===== config.mk =====
export PLATFORM = asap7
export DESIGN_NAME = mem_bist_ctrl_flat
export DESIGN_NICKNAME = d
export VERILOG_FILES = /design/src/rtl/mem_bist_pkg.sv /design/src/rtl/mem_bist_if.sv /design/src/rtl/mem_bist_rdpipe.sv /design/src/rtl/mem_bist_ctrl.sv /design/src/flat_wrapper.sv
export SDC_FILE = /design/constraint.sdc
export NUM_CORES = 1
export LEC_CHECK = 0
export BUFFER_PORTS_ARGS = -buffer_cell BUFx2_ASAP7_75t_R
export CAP_MARGIN = 0
export CORE_MARGIN = 3
export CORE_UTILIZATION = 45
export CORNER = TC
export CTS_CLUSTER_SIZE = 28
export DETAILED_ROUTE_END_ITERATION = 10
export PLACE_DENSITY = 0.67
export RECOVER_POWER = 50
export SYNTH_ARGS = -nofsm -noshare
export SYNTH_HDL_FRONTEND = slang
export SYNTH_SLANG_ARGS = --single-unit

===== constraint.sdc =====
# times in ps, capacitances in fF
create_clock -name clk_i -period 440 [get_ports clk_i]
set_input_delay 66 -clock clk_i [delete_from_list [all_inputs] [get_ports clk_i]]
set_output_delay 66 -clock clk_i [all_outputs]
set_load 2 [all_outputs]

===== src/rtl/mem_bist_pkg.sv =====
// Shared definitions for the memory BIST controller.
//   - bist_state_e : controller FSM states
//   - bist_mode_e  : test-pattern select encodings
//   - checkerboard bit pairs and the error-counter ceiling
package mem_bist_pkg;

  typedef enum logic [2:0] {
    StIdle,
    StWrite,
    StRead,
    StDrain,
    StDone
  } bist_state_e;

  typedef enum logic [1:0] {
    ModeAddr    = 2'd0,  // data = address, zero-extended or truncated
    ModeAddrInv = 2'd1,  // data = ~address
    ModeChecker = 2'd2,  // 0xAAAA.. on even addresses, 0x5555.. on odd
    ModeOnes    = 2'd3   // data = all ones
  } bist_mode_e;

  // Two-bit seeds that are replicated across the word: bit i takes seed[i % 2].
  localparam logic [1:0] CheckerEvenPair = 2'b10;  // ...1010 -> 0xAAAA
  localparam logic [1:0] CheckerOddPair  = 2'b01;  // ...0101 -> 0x5555

  localparam logic [15:0] ErrCountMax = 16'hFFFF;

endpackage


===== src/rtl/mem_bist_if.sv =====
// Bundle of the BIST host handshake and the memory port.
//   master : the BIST controller (drives memory address/data/enables and status)
//   slave  : host + memory side (drives start/mode and the memory read data)
interface mem_bist_if #(
  parameter int unsigned DATA_WIDTH = 16,
  parameter int unsigned ADDR_WIDTH = 16
);

  // Host control / status
  logic                  start;
  logic [1:0]            mode;
  logic                  busy;
  logic                  done;
  logic                  pass;
  logic [15:0]           err_count;
  logic [ADDR_WIDTH-1:0] first_err_addr;

  // Memory port
  logic [ADDR_WIDTH-1:0] address;
  logic [DATA_WIDTH-1:0] data_in;
  logic                  write_ena;
  logic                  read_ena;
  logic [DATA_WIDTH-1:0] data_out;

  modport master (
    input  start, mode, data_out,
    output address, data_in, write_ena, read_ena,
    output busy, done, pass, err_count, first_err_addr
  );

  modport slave (
    output start, mode, data_out,
    input  address, data_in, write_ena, read_ena,
    input  busy, done, pass, err_count, first_err_addr
  );

endinterface


===== src/rtl/mem_bist_rdpipe.sv =====
// RD_LAT-deep shift register that carries each read's {valid, expected data,
// address} alongside the memory access so it reaches the compare stage in the
// same cycle as the memory's read data.
//   clk_i, rst_i            : clock, synchronous active-high reset (clears all stages)
//   valid_i/exp_data_i/addr_i : read issued this cycle and what it should return
//   valid_o/exp_data_o/addr_o : same tuple, RD_LAT cycles later
module mem_bist_rdpipe #(
  parameter int unsigned DATA_WIDTH = 16,
  parameter int unsigned ADDR_WIDTH = 16,
  parameter int unsigned RD_LAT     = 1
) (
  input  logic                  clk_i,
  input  logic                  rst_i,
  input  logic                  valid_i,
  input  logic [DATA_WIDTH-1:0] exp_data_i,
  input  logic [ADDR_WIDTH-1:0] addr_i,
  output logic                  valid_o,
  output logic [DATA_WIDTH-1:0] exp_data_o,
  output logic [ADDR_WIDTH-1:0] addr_o
);

  localparam int unsigned StageW = 1 + DATA_WIDTH + ADDR_WIDTH;

  logic [StageW-1:0] stage_q [RD_LAT];

  // Reset clears every stage so compares in flight are dropped.
  always_ff @(posedge clk_i) begin
    if (rst_i) begin
      for (int i = 0; i < RD_LAT; i++) begin
        stage_q[i] <= '0;
      end
    end else begin
      stage_q[0] <= {valid_i, exp_data_i, addr_i};
      for (int i = 1; i < RD_LAT; i++) begin
        stage_q[i] <= stage_q[i-1];
      end
    end
  end

  assign {valid_o, exp_data_o, addr_o} = stage_q[RD_LAT-1];

endmodule


===== src/rtl/mem_bist_ctrl.sv =====
// Memory BIST controller: writes a pattern to addresses 0..DEPTH-1, reads them
// back, compares each word RD_LAT cycles after its read and reports the result.
//   clk_i   : rising-edge clock
//   rst_i   : synchronous active-high reset; aborts a run and zeroes all outputs
//   bist_io : master side of mem_bist_if
//             start/mode in, data_out in (memory read data)
//             address/data_in/write_ena/read_ena out (memory port)
//             busy/done/pass/err_count/first_err_addr out (status)
// Done rises 2*DEPTH+RD_LAT edges after the edge that accepts start.
module mem_bist_ctrl
  import mem_bist_pkg::*;
#(
  parameter int unsigned DATA_WIDTH = 16,
  parameter int unsigned ADDR_WIDTH = 16,
  parameter int unsigned DEPTH      = 1024,
  parameter int unsigned RD_LAT     = 1
) (
  input logic       clk_i,
  input logic       rst_i,
  mem_bist_if.master bist_io
);

  localparam int unsigned DrainW = (RD_LAT > 1) ? $clog2(RD_LAT) : 1;
  localparam logic [ADDR_WIDTH-1:0] LastAddr  = ADDR_WIDTH'(DEPTH - 1);
  localparam logic [DrainW-1:0]     LastDrain = DrainW'(RD_LAT - 1);

  function automatic logic [DATA_WIDTH-1:0] pattern(bist_mode_e m, logic [ADDR_WIDTH-1:0] a);
    logic [DATA_WIDTH-1:0] pat;
    pat = '0;
    unique case (m)
      ModeAddr:    pat = DATA_WIDTH'(a);
      ModeAddrInv: pat = ~DATA_WIDTH'(a);
      ModeChecker: begin
        for (int i = 0; i < DATA_WIDTH; i++) begin
          pat[i] = a[0] ? CheckerOddPair[i[0]] : CheckerEvenPair[i[0]];
        end
      end
      ModeOnes:    pat = '1;
      default:     pat = '0;
    endcase
    return pat;
  endfunction

  bist_state_e           state_q;
  bist_mode_e            mode_q;
  logic [ADDR_WIDTH-1:0] addr_q;
  logic [DrainW-1:0]     drain_q;
  logic                  we_q;
  logic                  re_q;
  logic [DATA_WIDTH-1:0] data_in_q;
  logic                  busy_q;
  logic                  done_q;
  logic                  pass_q;
  logic [15:0]           err_count_q, err_count_d;
  logic [ADDR_WIDTH-1:0] first_err_q, first_err_d;

  logic                  start_ok;
  logic [DATA_WIDTH-1:0] rd_exp;
  logic                  cmp_valid;
  logic [DATA_WIDTH-1:0] cmp_exp;
  logic [ADDR_WIDTH-1:0] cmp_addr;

  // Start is only honoured when no run is active.
  assign start_ok = bist_io.start && ((state_q == StIdle) || (state_q == StDone));

  // ---------------------------------------------------------------------------
  // Controller FSM with registered memory-port and status outputs
  // ---------------------------------------------------------------------------
  always_ff @(posedge clk_i) begin
    if (rst_i) begin
      state_q   <= StIdle;
      mode_q    <= ModeAddr;
      addr_q    <= '0;
      drain_q   <= '0;
      we_q      <= 1'b0;
      re_q      <= 1'b0;
      data_in_q <= '0;
      busy_q    <= 1'b0;
      done_q    <= 1'b0;
      pass_q    <= 1'b0;
    end else begin
      unique case (state_q)
        StIdle, StDone: begin
          if (start_ok) begin
            state_q   <= StWrite;
            mode_q    <= bist_mode_e'(bist_io.mode);
            addr_q    <= '0;
            we_q      <= 1'b1;
            data_in_q <= pattern(bist_mode_e'(bist_io.mode), '0);
            busy_q    <= 1'b1;
            done_q    <= 1'b0;
            pass_q    <= 1'b0;
          end
        end
        StWrite: begin
          if (addr_q == LastAddr) begin
            state_q   <= StRead;
            addr_q    <= '0;
            we_q      <= 1'b0;
            re_q      <= 1'b1;
            data_in_q <= '0;
          end else begin
            addr_q    <= addr_q + ADDR_WIDTH'(1);
            data_in_q <= pattern(mode_q, addr_q + ADDR_WIDTH'(1));
          end
        end
        StRead: begin
          if (addr_q == LastAddr) begin
            state_q <= StDrain;
            addr_q  <= '0;
            re_q    <= 1'b0;
            drain_q <= '0;
          end else begin
            addr_q <= addr_q + ADDR_WIDTH'(1);
          end
        end
        StDrain: begin
          if (drain_q == LastDrain) begin
            state_q <= StDone;
            busy_q  <= 1'b0;
            done_q  <= 1'b1;
            // The final compare lands on this same edge, so look at the next count.
            pass_q  <= (err_count_d == '0);
          end else begin
            drain_q <= drain_q + DrainW'(1);
          end
        end
        default: state_q <= StIdle;
      endcase
    end
  end

  // ---------------------------------------------------------------------------
  // Expected-data pipeline and compare
  // ---------------------------------------------------------------------------
  assign rd_exp = pattern(mode_q, addr_q);

  mem_bist_rdpipe #(
    .DATA_WIDTH (DATA_WIDTH),
    .ADDR_WIDTH (ADDR_WIDTH),
    .RD_LAT     (RD_LAT)
  ) u_rdpipe (
    .clk_i      (clk_i),
    .rst_i      (rst_i),
    .valid_i    (re_q),
    .exp_data_i (rd_exp),
    .addr_i     (addr_q),
    .valid_o    (cmp_valid),
    .exp_data_o (cmp_exp),
    .addr_o     (cmp_addr)
  );

  always_comb begin
    err_count_d = err_count_q;
    first_err_d = first_err_q;
    if (start_ok) begin
      err_count_d = '0;
      first_err_d = '0;
    end else if (cmp_valid && (bist_io.data_out != cmp_exp)) begin
      // Count never returns to zero within a run, so zero marks the first miss.
      if (err_count_q == '0) begin
        first_err_d = cmp_addr;
      end
      if (err_count_q != ErrCountMax) begin
        err_count_d = err_count_q + 16'd1;
      end
    end
  end

  always_ff @(posedge clk_i) begin
    if (rst_i) begin
      err_count_q <= '0;
      first_err_q <= '0;
    end else begin
      err_count_q <= err_count_d;
      first_err_q <= first_err_d;
    end
  end

  assign bist_io.address        = addr_q;
  assign bist_io.data_in        = data_in_q;
  assign bist_io.write_ena      = we_q;
  assign bist_io.read_ena       = re_q;
  assign bist_io.busy           = busy_q;
  assign bist_io.done           = done_q;
  assign bist_io.pass           = pass_q;
  assign bist_io.err_count      = err_count_q;
  assign bist_io.first_err_addr = first_err_q;

endmodule


===== src/flat_wrapper.sv =====
// flat-port wrapper written by rule: the top's interface ports become plain ports
module mem_bist_ctrl_flat import mem_bist_pkg::*;
#(
  parameter int unsigned DATA_WIDTH = 16,
  parameter int unsigned ADDR_WIDTH = 16,
  parameter int unsigned DEPTH      = 1024,
  parameter int unsigned RD_LAT     = 1
)
  (clk_i, rst_i, bist_io_start, bist_io_mode, bist_io_data_out, bist_io_address, bist_io_data_in, bist_io_write_ena, bist_io_read_ena, bist_io_busy, bist_io_done, bist_io_pass, bist_io_err_count, bist_io_first_err_addr);
  mem_bist_if #(.DATA_WIDTH(DATA_WIDTH), .ADDR_WIDTH(ADDR_WIDTH)) bist_io_i ();
  input logic clk_i;
  input logic rst_i;
  input wire logic [$bits(bist_io_i.start)-1:0] bist_io_start;
  input wire logic [$bits(bist_io_i.mode)-1:0] bist_io_mode;
  input wire logic [$bits(bist_io_i.data_out)-1:0] bist_io_data_out;
  output wire logic [$bits(bist_io_i.address)-1:0] bist_io_address;
  output wire logic [$bits(bist_io_i.data_in)-1:0] bist_io_data_in;
  output wire logic [$bits(bist_io_i.write_ena)-1:0] bist_io_write_ena;
  output wire logic [$bits(bist_io_i.read_ena)-1:0] bist_io_read_ena;
  output wire logic [$bits(bist_io_i.busy)-1:0] bist_io_busy;
  output wire logic [$bits(bist_io_i.done)-1:0] bist_io_done;
  output wire logic [$bits(bist_io_i.pass)-1:0] bist_io_pass;
  output wire logic [$bits(bist_io_i.err_count)-1:0] bist_io_err_count;
  output wire logic [$bits(bist_io_i.first_err_addr)-1:0] bist_io_first_err_addr;
  assign bist_io_i.start = bist_io_start;
  assign bist_io_i.mode = bist_io_mode;
  assign bist_io_i.data_out = bist_io_data_out;
  assign bist_io_address = bist_io_i.address;
  assign bist_io_data_in = bist_io_i.data_in;
  assign bist_io_write_ena = bist_io_i.write_ena;
  assign bist_io_read_ena = bist_io_i.read_ena;
  assign bist_io_busy = bist_io_i.busy;
  assign bist_io_done = bist_io_i.done;
  assign bist_io_pass = bist_io_i.pass;
  assign bist_io_err_count = bist_io_i.err_count;
  assign bist_io_first_err_addr = bist_io_i.first_err_addr;
  mem_bist_ctrl #(.DATA_WIDTH(DATA_WIDTH), .ADDR_WIDTH(ADDR_WIDTH), .DEPTH(DEPTH), .RD_LAT(RD_LAT)) u_core (.clk_i(clk_i), .rst_i(rst_i), .bist_io(bist_io_i));
endmodule

Word level (Yosys, flattened, before mapping)
Memory sizes are Yosys's and may differ from the RTL's.
Cells that the tools add are included.
{ "word_totals": {"mem_bits_ro": 0, "latchBits": 0, "n_memories": 1, "register_bits": 75, "output_inout_bits": 69, "input_bits": 21, "ram_bits": 33, "wordCells": 102} }
{ "op_classes": {"muxes": 40, "n_bitwise": 2, "div": 0, "magnitude_cmp": 0, "add_sub_neg": 3, "reduce_logical": 27, "eq_ne": 17, "shift": 0, "multipliers": 0} }
{ "memory_table": {"columns": ["memory", "depth", "word_bits", "rd", "rd_clocked_by_memory_dff", "write_ports", "line_no", "text"], "rows": [
  ["u_core.u_rdpipe.stage_q", 1, 33, 1, 0, 1, "mem_bist_rdpipe.sv:24", "logic [StageW-1:0] stage_q [RD_LAT];"]
]} }
{ "ops": {"columns": ["cell", "n"], "rows": [
  ["one-hot mux 16 bit (4 select lines)", 2],
  ["two-way mux 16 bit", 7],
  ["one-hot mux 16 bit (2 select lines)", 2],
  ["one-hot mux 16 bit (3 select lines)", 1],
  ["two-way mux 33 bit", 1],
  ["OR reduction 33 bit", 1],
  ["adder 16 x 1 -> 16 bit (second input constant)", 2],
  ["logical NOT 16 bit", 2],
  ["inverter 16 bit", 2],
  ["== test 16 x 10 -> 1 bit (second input constant)", 1],
  ["two-way mux 1 bit", 16],
  ["!= test 16 bit", 1],
  ["!= test 16 bit (second input constant)", 1],
  ["two-way mux 3 bit", 4],
  ["one-hot mux 1 bit (2 select lines)", 6],
  ["one-hot mux 3 bit (4 select lines)", 1],
  ["AND reduction 2 bit", 5],
  ["nonzero test 2 bit", 5],
  ["AND reduction 3 bit", 3],
  ["== test 2 bit (second input constant)", 4],
  ["OR reduction 2 bit", 4],
  ["== test 3 x 2 -> 1 bit (second input constant)", 2],
  ["!= test 2 x 1 -> 1 bit (second input constant)", 3],
  ["== test 2 x 1 -> 1 bit (second input constant)", 2],
  ["other kinds (9)", 11]
]} }

Logic depth before layout (Yosys ltp)
Gate-level depths: netlist (run 1).
{ "depth": {"word_depth": 7, "depth_mapped": 12, "ltp_nobuf": 8} }

Cells and area by module
A second synthesis (run 1) with hierarchy kept.
{ "unflattened": {"cells_unflattened": 705, "area_unflattened_um2": 85.905} }
{ "modules_own_cells": {"columns": ["module", "seq_area_each_um2", "area_each_um2", "cells_per_inst", "instances"], "rows": [
  ["mem_bist_ctrl", 21.578, 71.369, 602, 1],
  ["mem_bist_rdpipe", 9.623, 14.536, 103, 1]
]} }

Worst setup path before layout (run 1)
No wires, ideal clock.
{ "synth_path": {"path_kind": "register -> register", "from": "register u_core.err_count_q[3], in the netlist u_core.bist_io.err_count[3]", "to": "register u_core.pass_q, in the netlist u_core.bist_io.pass", "setup_time_ps": 5.7, "path_stages_with_launch": 12, "n_path_buf": 3, "t_arrival_ps": 380.4, "t_required_ps": 434.3, "synth_period_minus_slack_ps": 386.1, "slack_ps": 53.9, "cell_sequence": "DFFHQNx1 -> BUFx6f -> OR5x1 -> BUFx3 -> OR4x1 -> BUFx6f -> OR4x1 -> OR3x1 -> OA21x2 -> AND5x1 -> AO31x2 -> AO21x2"} }
{ "synth_between": {"elab_chain_len": 7, "word_cells_on_any_way": 8, "cone_classes": "add/sub: 1; eq/ne: 1; mux: 5; reduce/logical: 1"} }
{ "synth_lines": {"columns": ["element", "line_no", "text"], "rows": [
  ["start: declaration", "mem_bist_ctrl.sv:54", "logic [15:0] err_count_q, err_count_d;"],
  ["start signal: assignment", "mem_bist_ctrl.sv:175", "err_count_q <= err_count_d;"],
  ["adder 16 x 1 -> 16 bit / != test 16 bit (equally long branches)", "mem_bist_ctrl.sv:165, mem_bist_ctrl.sv:164", null],
  ["two-way mux 16 bit", "mem_bist_ctrl.sv:164", "if (err_count_q != ErrCountMax) begin"],
  ["two-way mux 16 bit *", "mem_bist_ctrl.sv:159", "end else if (cmp_valid && (bist_io.data_out != cmp_exp)) begin"],
  ["two-way mux 16 bit *", "mem_bist_ctrl.sv:156", "if (start_ok) begin"],
  ["logical NOT 16 bit *", "mem_bist_ctrl.sv:123", "pass_q <= (err_count_d == '0);"],
  ["two-way mux 1 bit *", "mem_bist_ctrl.sv:118", "if (drain_q == LastDrain) begin"],
  ["one-hot mux 1 bit (2 select lines) *", "mem_bist_ctrl.sv:82", "unique case (state_q)"],
  ["end signal: assignment", "mem_bist_ctrl.sv:123", null],
  ["end: declaration", "mem_bist_ctrl.sv:53", "logic pass_q;"]
]} }
Every way passes the cells marked *; elsewhere a longest branch is shown, timed or not. The select of a mux whose other input is x is not followed.
A chain may end at the register's enable or synchronous reset.

Worst setup path in the final report (run 1)
{ "layout_path": {"from": "register u_core.err_count_q[2], in the netlist u_core.bist_io.err_count[2]", "to": "register u_core.pass_q, in the netlist u_core.bist_io.pass"} }
The elaborated chain is that of the path after synthesis.

==> out/qor.yml, run 1 <==
status: "completed"
yosysTopAreaCell: "DFFHQNx1"
synth_seq_cells: 107
layout_common_cells: "125 x INVx1, 107 x DFFHQNx1, 98 x BUFx2, 65 x AO21x1, 44 x NOR2x1"
dpl.cell_count: 834
start_kind: "flip-flop"
vdd_drop_max_uv: 2110
cts_root_buf: "BUFx4"
antennaDiodeCount: 0
antenna_left: 0
critPathKind: "reg2reg"
start_util_pct: 46.8
finalSetupViolations: 0
pre_cts_slack_ps: 48.6
rows: 49
hold_path_depth: 2
power_mw: 0.633
nets: 768
relSlewSlack_pct: 34.7
fin_ws_ps: 48.7
track_usage_pct: 6.06
synth-compound-area-share_pct: 26.8
first_global_vias: 5578
yosysWarnings: 1
cts.clk_slew.worst_paths_ps: 32
synth_area_per_cell_um2: 0.124
grt_max_degree: 44
cts_buffers: 9
hold_path_class: "in2reg"
gp_congestion: 0.576
async_flop_share_pct: 0
maxCapViolCount: 0
clock.fmax_mhz: 2560
setup-tns-final_ps: 0
skew_ps: 6.09
syn-num-nets: 703
r2r_cells: 8
port_buffers: 89
wl_per_cell_um: 2.35
slew_viol_final: 0
rsz0062_at_grt: "no"
dp_hpwl_um: 1560
clk_latency_ps: 69
clockBufferDepth: 2
synthFlopType: "DFFHQNx1"
mappedNetlistArea_um2: 84.2
die_w_um: 19.7
critPathRequiredTime_ps: 506
ctsResizeCount: 0
synth_comb_area_leader: "compound AO/OA/AOI/OAI gates"
dr_total_vias: 6141
dieArea_um2: 387
cp.arrival_ps: 457
gr-total-overflow: 0
routed_wl_um: 2000
synth_fa_ha_area_share_pct: 0
crit_fanout: 8
placeableCoreArea_um2: 180
yosysUniqueCellTypes: 37
leakage_nw: 85.3
post-route-min-period_ps: 391
layout-drive-gt1-share_pct: 33.2
fin_cells: 850
dr.pass1.iters: 4
cts_tree: "done"
hold_viol: 0
layout_commonest_cell: "INVx1"
area_growth_pct: 10.3
finalCritPeriodShare_pct: 88.9
first_iter_violations: 195
yosys.area_share.simple_pct: 17.6
tightest_slew_ps: 209
synth-xor-area-share_pct: 6.66
ys_seq_area_share_pct: 37.0
cts_setup_buffers: 0
drc: 0
grt_pass1_wl_um: 3040
synth_area_leaders: "DFFHQNx1 37%, AO21x1 6.8%, INVx1 6.5%, AO221x1 5.5%, NOR2x1 4.6%"
synth_top_cell_area_share_pct: 37.0
netlist_instances: 682
ioPinCount: 90
die_y_um: 19.7
powerDensity_nw_per_um2: 6820
endpoint_kind: "flip-flop"
via_per_inst: 7.22
cts.sinks: 107
h-tree-depth: 3
postCtsHoldBufs: 0
-- cell usage after synthesis (10+ instances only) --
cell type / n
DFFHQNx1: 107
AND3x1: 12
INVx1: 125
OR2x2: 14
OR3x1: 21
NOR2x1: 44
OA21x2: 24
NAND2x1: 26
OA211x2: 28
AO21x1: 65
XOR2x2: 18
AND4x1: 10
BUFx2: 49
AND2x2: 12
AO221x1: 32
OAI21x1: 25
XNOR2x2: 17
-- final cells by class --
type                       count  area [um^2]
clock buffer                  10         1.04
clock inverter                 6        0.802
fill                         998         87.2
inverter                     125         5.47
multi-input combinational    392         43.0
sequential                   107         31.2
tap                           98         2.86
timing repair buffer         112         8.49
-- flip-flops by register name (all words and copies together) (netlist names) --
register                       flops
u_core.bist_io.address            16
u_core.bist_io.busy                1
u_core.bist_io.data_in            16
u_core.bist_io.done                1
u_core.bist_io.err_count          16
u_core.bist_io.first_err_addr     16
u_core.bist_io.pass                1
u_core.bist_io.read_ena            1
u_core.bist_io.write_ena           1
u_core.mode_q                      2
u_core.state_q                     3
u_core.u_rdpipe.stage_q           33
-- metrics by stage --
step | area, um^2 | utilization (%) | hold slack, ps
after floorplan | 84.2 | - | 56.3
after global placement | 91.2 | 50.7 | 60.8
after detailed placement | 91.2 | 50.7 | 60.6
after CTS | 93.1 | 51.7 | 16.3
after global routing | 92.9 | 51.6 | 12.9
final | 92.9 | 51.6 | 18.1
-- power breakdown --
group          leakage (nW)  switching, mW  total (mW)  internal (mW)
registers              23.7         0.0130       0.328          0.315
logic                  59.7         0.0814       0.153         0.0711
clock network          1.92          0.103       0.153         0.0498
total                  85.3          0.198       0.633          0.435
-- worst paths after layout --
path,endpoint,start,slack [ps]
hold reg to reg,u_core.u_rdpipe.stage_q[0][32]$_SDFF_PP0_,u_core.bist_io.read_ena$_SDFFE_PP0P_,60
hold / removal,u_core.mode_q[0]$_SDFFE_PP0P_,bist_io_mode[0],18
setup reg to reg,u_core.bist_io.pass$_SDFFE_PP0P_,u_core.bist_io.err_count[2]$_SDFF_PP0_,49
setup / recovery,u_core.bist_io.pass$_SDFFE_PP0P_,u_core.bist_io.err_count[2]$_SDFF_PP0_,49
-- kinds of logic (layout without fill, tap and decap cells) --
kind of cell	Yosys count	count (layout)
AOI/OAI and AO/OA	198	198
buffers and inverters	183	253
and+or+nand+nor	159	159
DFF	107	107
xor gates and xnor gates	35	35
-- worst max-delay path, stage by stage, from the launching register on --
cell      delay [ps]
DFFHQNx1          72
OR5x1             58
OR4x1             65
OR4x1             56
OR3x1             38
OA21x2            29
AND5x1            27
AO31x2            20
AO21x2            23
-- routing by layer --
layer / track usage, % / share of wire (%) / up-vias / wire length [um]
M2: 13.1 / 38 / 3293 / 764
M6: 0 / 0 / 0 / 0
M1: - / - / 2407 / -
M4: 2.94 / 12 / 62 / 233
M7: 0 / 0 / - / 0
M5: 1.51 / 3.4 / 0 / 68
M3: 11.8 / 47 / 379 / 930
Power figures use the tool's default switching activity.
==> run 2, diff against run 1 <==
--- a/config.mk
+++ b/config.mk
@@ -8,5 +8,4 @@
 export BUFFER_PORTS_ARGS = -buffer_cell BUFx2_ASAP7_75t_R
 export CAP_MARGIN = 0
-export CORE_MARGIN = 3
 export CORE_UTILIZATION = 45
 export CORNER = TC
==> constraint.sdc (replaced) <==
# times in ps, capacitances in fF
create_clock -name clk_i -period 440 [get_ports clk_i]
set_input_delay 22 -clock clk_i [delete_from_list [all_inputs] [get_ports clk_i]]
set_output_delay 22 -clock clk_i [all_outputs]
set_load 2 [all_outputs]
==> out/qor.yml, run 2 (synthesis gave the netlist of run 1 again) <==
cts_root_buf: "BUFx4"
maxCapViolCount: 0
powerDensity_nw_per_um2: 7230
cts.sinks: 107
first_global_vias: 5723
slew_viol_final: 0
finalSetupViolations: 0
r2r_slack_ps: 46
gr-total-overflow: 0
clk_latency_ps: 69
track_usage_pct: 8.79
final_core_util_pct: 50.7
via_per_inst: 7.23
wl_per_cell_um: 2.08
cts_tree: "done"
dr.pass1.iters: 4
cp.arrival_ps: 450
h-tree-depth: 3
fillCellCount: 1029
skew_ps: 5.24
antennaDiodeCount: 0
endpoint_kind: "flip-flop"
layout-drive-gt1-share_pct: 33.2
post-route-min-period_ps: 394
critPathKind: "reg2reg"
finalCritPeriodShare_pct: 89.4
placeableCoreArea_um2: 184
gp_congestion: 0.557
cts.clk_slew.worst_paths_ps: 32
final_cell_area_um2: 93.2
rows: 50
cts_setup_buffers: 0
holdCritStartpoint: "bist_io_mode[1]"
relSlewSlack_pct: 7.62
clockBufferDepth: 2
pre_cts_slack_ps: 55.8
rr_startpoint: "u_core.bist_io.err_count[3]$_SDFF_PP0_"
rsz0062_at_grt: "no"
whs_ps: 5.81
routed_wl_um: 1770
layout_commonest_cell: "INVx1"
tightest_slew_ps: 296
status: "completed"
r2r_cells: 8
leakage_nw: 85.6
vdd_drop_max_uv: 1870
port_buffers: 89
start_util_pct: 45.8
first_iter_violations: 187
antenna_left: 0
largest_reg_flops: 33
reg2reg_to: "u_core.bist_io.pass$_SDFFE_PP0P_"
grt_pass1_wl_um: 2810
ioPinCount: 90
clock.fmax_mhz: 2540
critPathRequiredTime_ps: 496
largest-register: "u_core.u_rdpipe.stage_q"
die_w_um: 15.7
drc: 0
post_dp_cell_area_um2: 90.7
area_growth_pct: 10.7
die_y_um: 15.7
fin_ws_ps: 46.5
nets: 767
dieArea_um2: 246
start_kind: "flip-flop"
dr_total_vias: 6155
setup-tns-final_ps: 0
grt_max_degree: 62
hold_path_depth: 4
cts_buffers: 9
dp_hpwl_um: 1300
layout_common_cells: "125 x INVx1, 107 x DFFHQNx1, 104 x BUFx2, 65 x AO21x1, 44 x NOR2x1"
hold_path_class: "in2reg"
crit_fanout: 8
hold_path_end: "u_core.mode_q[1]$_SDFFE_PP0P_"
hold_viol: 0
## run 2: cell types whose count changed in the layout (fill, tap and decap cells not counted)
cell,change
INVx5,-2
BUFx6f,-1
BUFx2,+6
BUFx3,-6
CKINVDCx6p67,-1
BUFx10,+1
BUFx24,+2
## run 2: worst max-delay path by stage
stage	to	startpoint	slack, ps	cells past startpoint
3_3_place_gp	u_core.bist_io.pass$_SDFFE_PP0P_	u_core.bist_io.err_count[3]$_SDFF_PP0_	62	8
5_1_grt	u_core.bist_io.pass$_SDFFE_PP0P_	u_core.bist_io.err_count[3]$_SDFF_PP0_	39	8
6_report	u_core.bist_io.pass$_SDFFE_PP0P_	u_core.bist_io.err_count[3]$_SDFF_PP0_	46	8
4_1_cts	u_core.bist_io.pass$_SDFFE_PP0P_	u_core.bist_io.err_count[3]$_SDFF_PP0_	50	8
2_1_floorplan	u_core.bist_io.pass$_SDFFE_PP0P_	u_core.bist_io.err_count[3]$_SDFF_PP0_	54	11
3_5_place_dp	u_core.bist_io.pass$_SDFFE_PP0P_	u_core.bist_io.err_count[3]$_SDFF_PP0_	56	8
## run 2: layer usage
layer,global-route usage [%],vias up,routed length [um]
M1,-,2405,-
M2,21.0,3310,719
M3,16.6,375,827
M4,2.37,65,161
M5,2.90,0,65
M6,0,0,0
M7,0,-,0
## run 2: final cells by class
class                           instances  area [um^2]  area share (%)
Clock buffer                           13         2.11            2.27
Clock inverter                          3        0.248           0.266
Inverter                              125         5.47            5.86
Multi-Input combinational cell        392         43.0            46.2
Sequential cell                       107         31.2            33.5
Tap cell                              100         2.92            3.13
Timing Repair Buffer                  111         8.25            8.85
## run 2: timing repair
| action | in CTS | in global routing |
|---|---|---|
| resized for setup | 0 | 0 |
| endpoints found under the hold margin | 3 | 0 |
| setup endpoints to repair | 0 | 0 |
| hold buffers | 4 | 0 |
## run 2: critical path, cell delays in order, from the launching register on
cell,delay (ps)
DFFHQNx1,77
OR5x1,58
OR4x1,63
OR4x1,54
OR2x2,31
NOR2x1,10
OR3x1,23
AND5x1,42
AO21x2,22
## run 2: report_power, final
part	leakage (nW)	internal (mW)	switching [mW]
Combinational	58.6	0.0712	0.0783
Sequential	23.7	0.315	0.0127
Clock	3.23	0.0991	0.0985
## run 2: through the flow
step	std cells	total power, mW
2_1_floorplan	682	0.464
3_3_place_gp	831	0.488
3_5_place_dp	831	0.489
4_1_cts	851	0.678
5_1_grt	851	0.694
6_report	851	0.674
==> run 3, diff against run 2 <==
- clock period: 440 -> 439 ps (I/O delays scaled with it)
==> out/qor.yml, run 3 (synthesis gave the netlist of run 1 again) <==
status: "completed"
first_iter_violations: 191
tightest_slew_ps: 314
clockBufferDepth: 2
clock.fmax_mhz: 2530
gp_congestion: 0.559
dieArea_um2: 246
hold_path_class: "in2reg"
vdd_drop_max_uv: 1860
maxCapViolCount: 0
cts_root_buf: "BUFx4"
crit_fanout: 8
r2r_slack_ps: 45
leakage_nw: 85.5
reg2reg_to: "u_core.bist_io.pass$_SDFFE_PP0P_"
power.internal_mw: 0.475
dr.pass1.iters: 4
via_per_inst: 7.22
hold_viol: 0
antenna_left: 0
drc: 0
hold_path_depth: 4
switching_share_pct: 29.1
finalSetupViolations: 0
powerDensity_nw_per_um2: 7200
endpoint_kind: "flip-flop"
cts.clk_slew.worst_paths_ps: 33
wl_m2_um: 710
crit_start: "u_core.bist_io.err_count[3]$_SDFF_PP0_"
dr_wl_m4_um: 162
finalCritPeriodShare_pct: 89.9
multi_input_area_um2: 43.0
clk_latency_ps: 70
largest-register: "u_core.u_rdpipe.stage_q"
cts_buffers: 9
dr_wl_m3_um: 829
post-route-min-period_ps: 394
cts_tree: "done"
ioPinCount: 90
endpoint: "u_core.bist_io.pass$_SDFFE_PP0P_"
r2r_cells: 8
track_usage_pct: 8.79
switching_power_mw: 0.195
die_y_um: 15.7
start_kind: "flip-flop"
first_global_vias: 5658
h-tree-depth: 3
area_growth_pct: 10.6
port_buffers: 89
largest_reg_flops: 33
setup-tns-final_ps: 0
gr-total-overflow: 0
routed_wl_um: 1770
cts.sinks: 107
layout_common_cells: "125 x INVx1, 107 x DFFHQNx1, 104 x BUFx2, 65 x AO21x1, 44 x NOR2x1"
cts_setup_buffers: 0
rsz0062_at_grt: "no"
skew_ps: 5.84
rows: 50
dp_hpwl_um: 1310
dpl.cell_count: 831
slew_viol_final: 0
critPathRequiredTime_ps: 496
start_util_pct: 45.8
cp.arrival_ps: 452
pwr-share-seq_pct: 49.0
fillCellCount: 1010
clockPowerShare_pct: 28.7
relSlewSlack_pct: 2.02
rr_startpoint: "u_core.bist_io.err_count[3]$_SDFF_PP0_"
p_comb_share_pct: 22.3
grt_max_degree: 62
fin_cells: 851
dr_total_vias: 6143
critPathKind: "reg2reg"
wl_per_cell_um: 2.08
regArea_um2: 31.2
layout_commonest_cell: "INVx1"
antennaDiodeCount: 0
ctsResizeCount: 0
die_w_um: 15.7
layout-drive-gt1-share_pct: 33.2
placeableCoreArea_um2: 184
grt_pass1_wl_um: 2810
nets: 767
[run 3: cell count changes in the layout (fill, tap and decap cells not counted), sizes merged]
cell,before,now
BUF,124,122
INV,128,130
[run 3: metal layers]
layer	part of all wire, %	track usage (%)
M7	0	0
M3	47	16.6
M4	9.1	2.21
M6	0	0
M2	40	21.1
M5	3.9	3.03
[run 3: metrics by stage]
step | hold slack [ps] | worst slack (ps) | utilization, % | power (mW) | cell area [um^2]
floorplan | 32.8 | 52.9 | - | 0.465 | 84.2
global placement | 51.9 | 61.1 | 49.4 | 0.489 | 90.7
detailed placement | 51.8 | 53.9 | 49.4 | 0.491 | 90.7
CTS | 2.07 | 48.0 | 50.8 | 0.673 | 93.3
global route | 0.433 | 36.7 | 50.7 | 0.689 | 93.1
finish | 3.51 | 44.5 | 50.7 | 0.671 | 93.1
[run 3: worst min path at each step]
stage	start	end
finish	bist_io_mode[1]	u_core.mode_q[1]$_SDFFE_PP0P_
global route	bist_io_mode[1]	u_core.mode_q[1]$_SDFFE_PP0P_
CTS	bist_io_mode[1]	u_core.mode_q[1]$_SDFFE_PP0P_
detailed placement	bist_io_mode[0]	u_core.mode_q[0]$_SDFFE_PP0P_
global placement	bist_io_mode[0]	u_core.mode_q[0]$_SDFFE_PP0P_
floorplan	bist_io_mode[0]	u_core.mode_q[0]$_SDFFE_PP0P_
[run 3: area by class of cell]
cell class / instances / area share, %
inverter: 125 / 5.87
timing repair buffer: 111 / 8.86
clock buffer: 11 / 1.93
sequential: 107 / 33.5
clock inverter: 5 / 0.501
tap: 100 / 3.13
multi-input combinational: 392 / 46.2
[run 3: power groups by stage]
| stage | Combinational, mW | Clock [mW] | Sequential, mW |
|---|---|---|---|
| floorplan | 0.129 | 0 | 0.336 |
| detailed placement | 0.149 | 0 | 0.341 |
| finish | 0.150 | 0.192 | 0.328 |
| global route | 0.157 | 0.202 | 0.330 |
| global placement | 0.148 | 0 | 0.341 |
| CTS | 0.150 | 0.194 | 0.329 |
[run 3: worst max-delay path, cell delays in order, from the launching register on]
cell and delay (ps):
DFFHQNx1 77, OR5x1 59, OR4x1 63, OR4x1 55, OR2x2 31, NOR2x1 10
OR3x1 22, AND5x1 42, AO21x2 22
[run 3: what timing repair did]
action,in CTS,in global routing
hold buffers,4,0
endpoints found under the hold margin,3,0
setup endpoints to repair,0,0
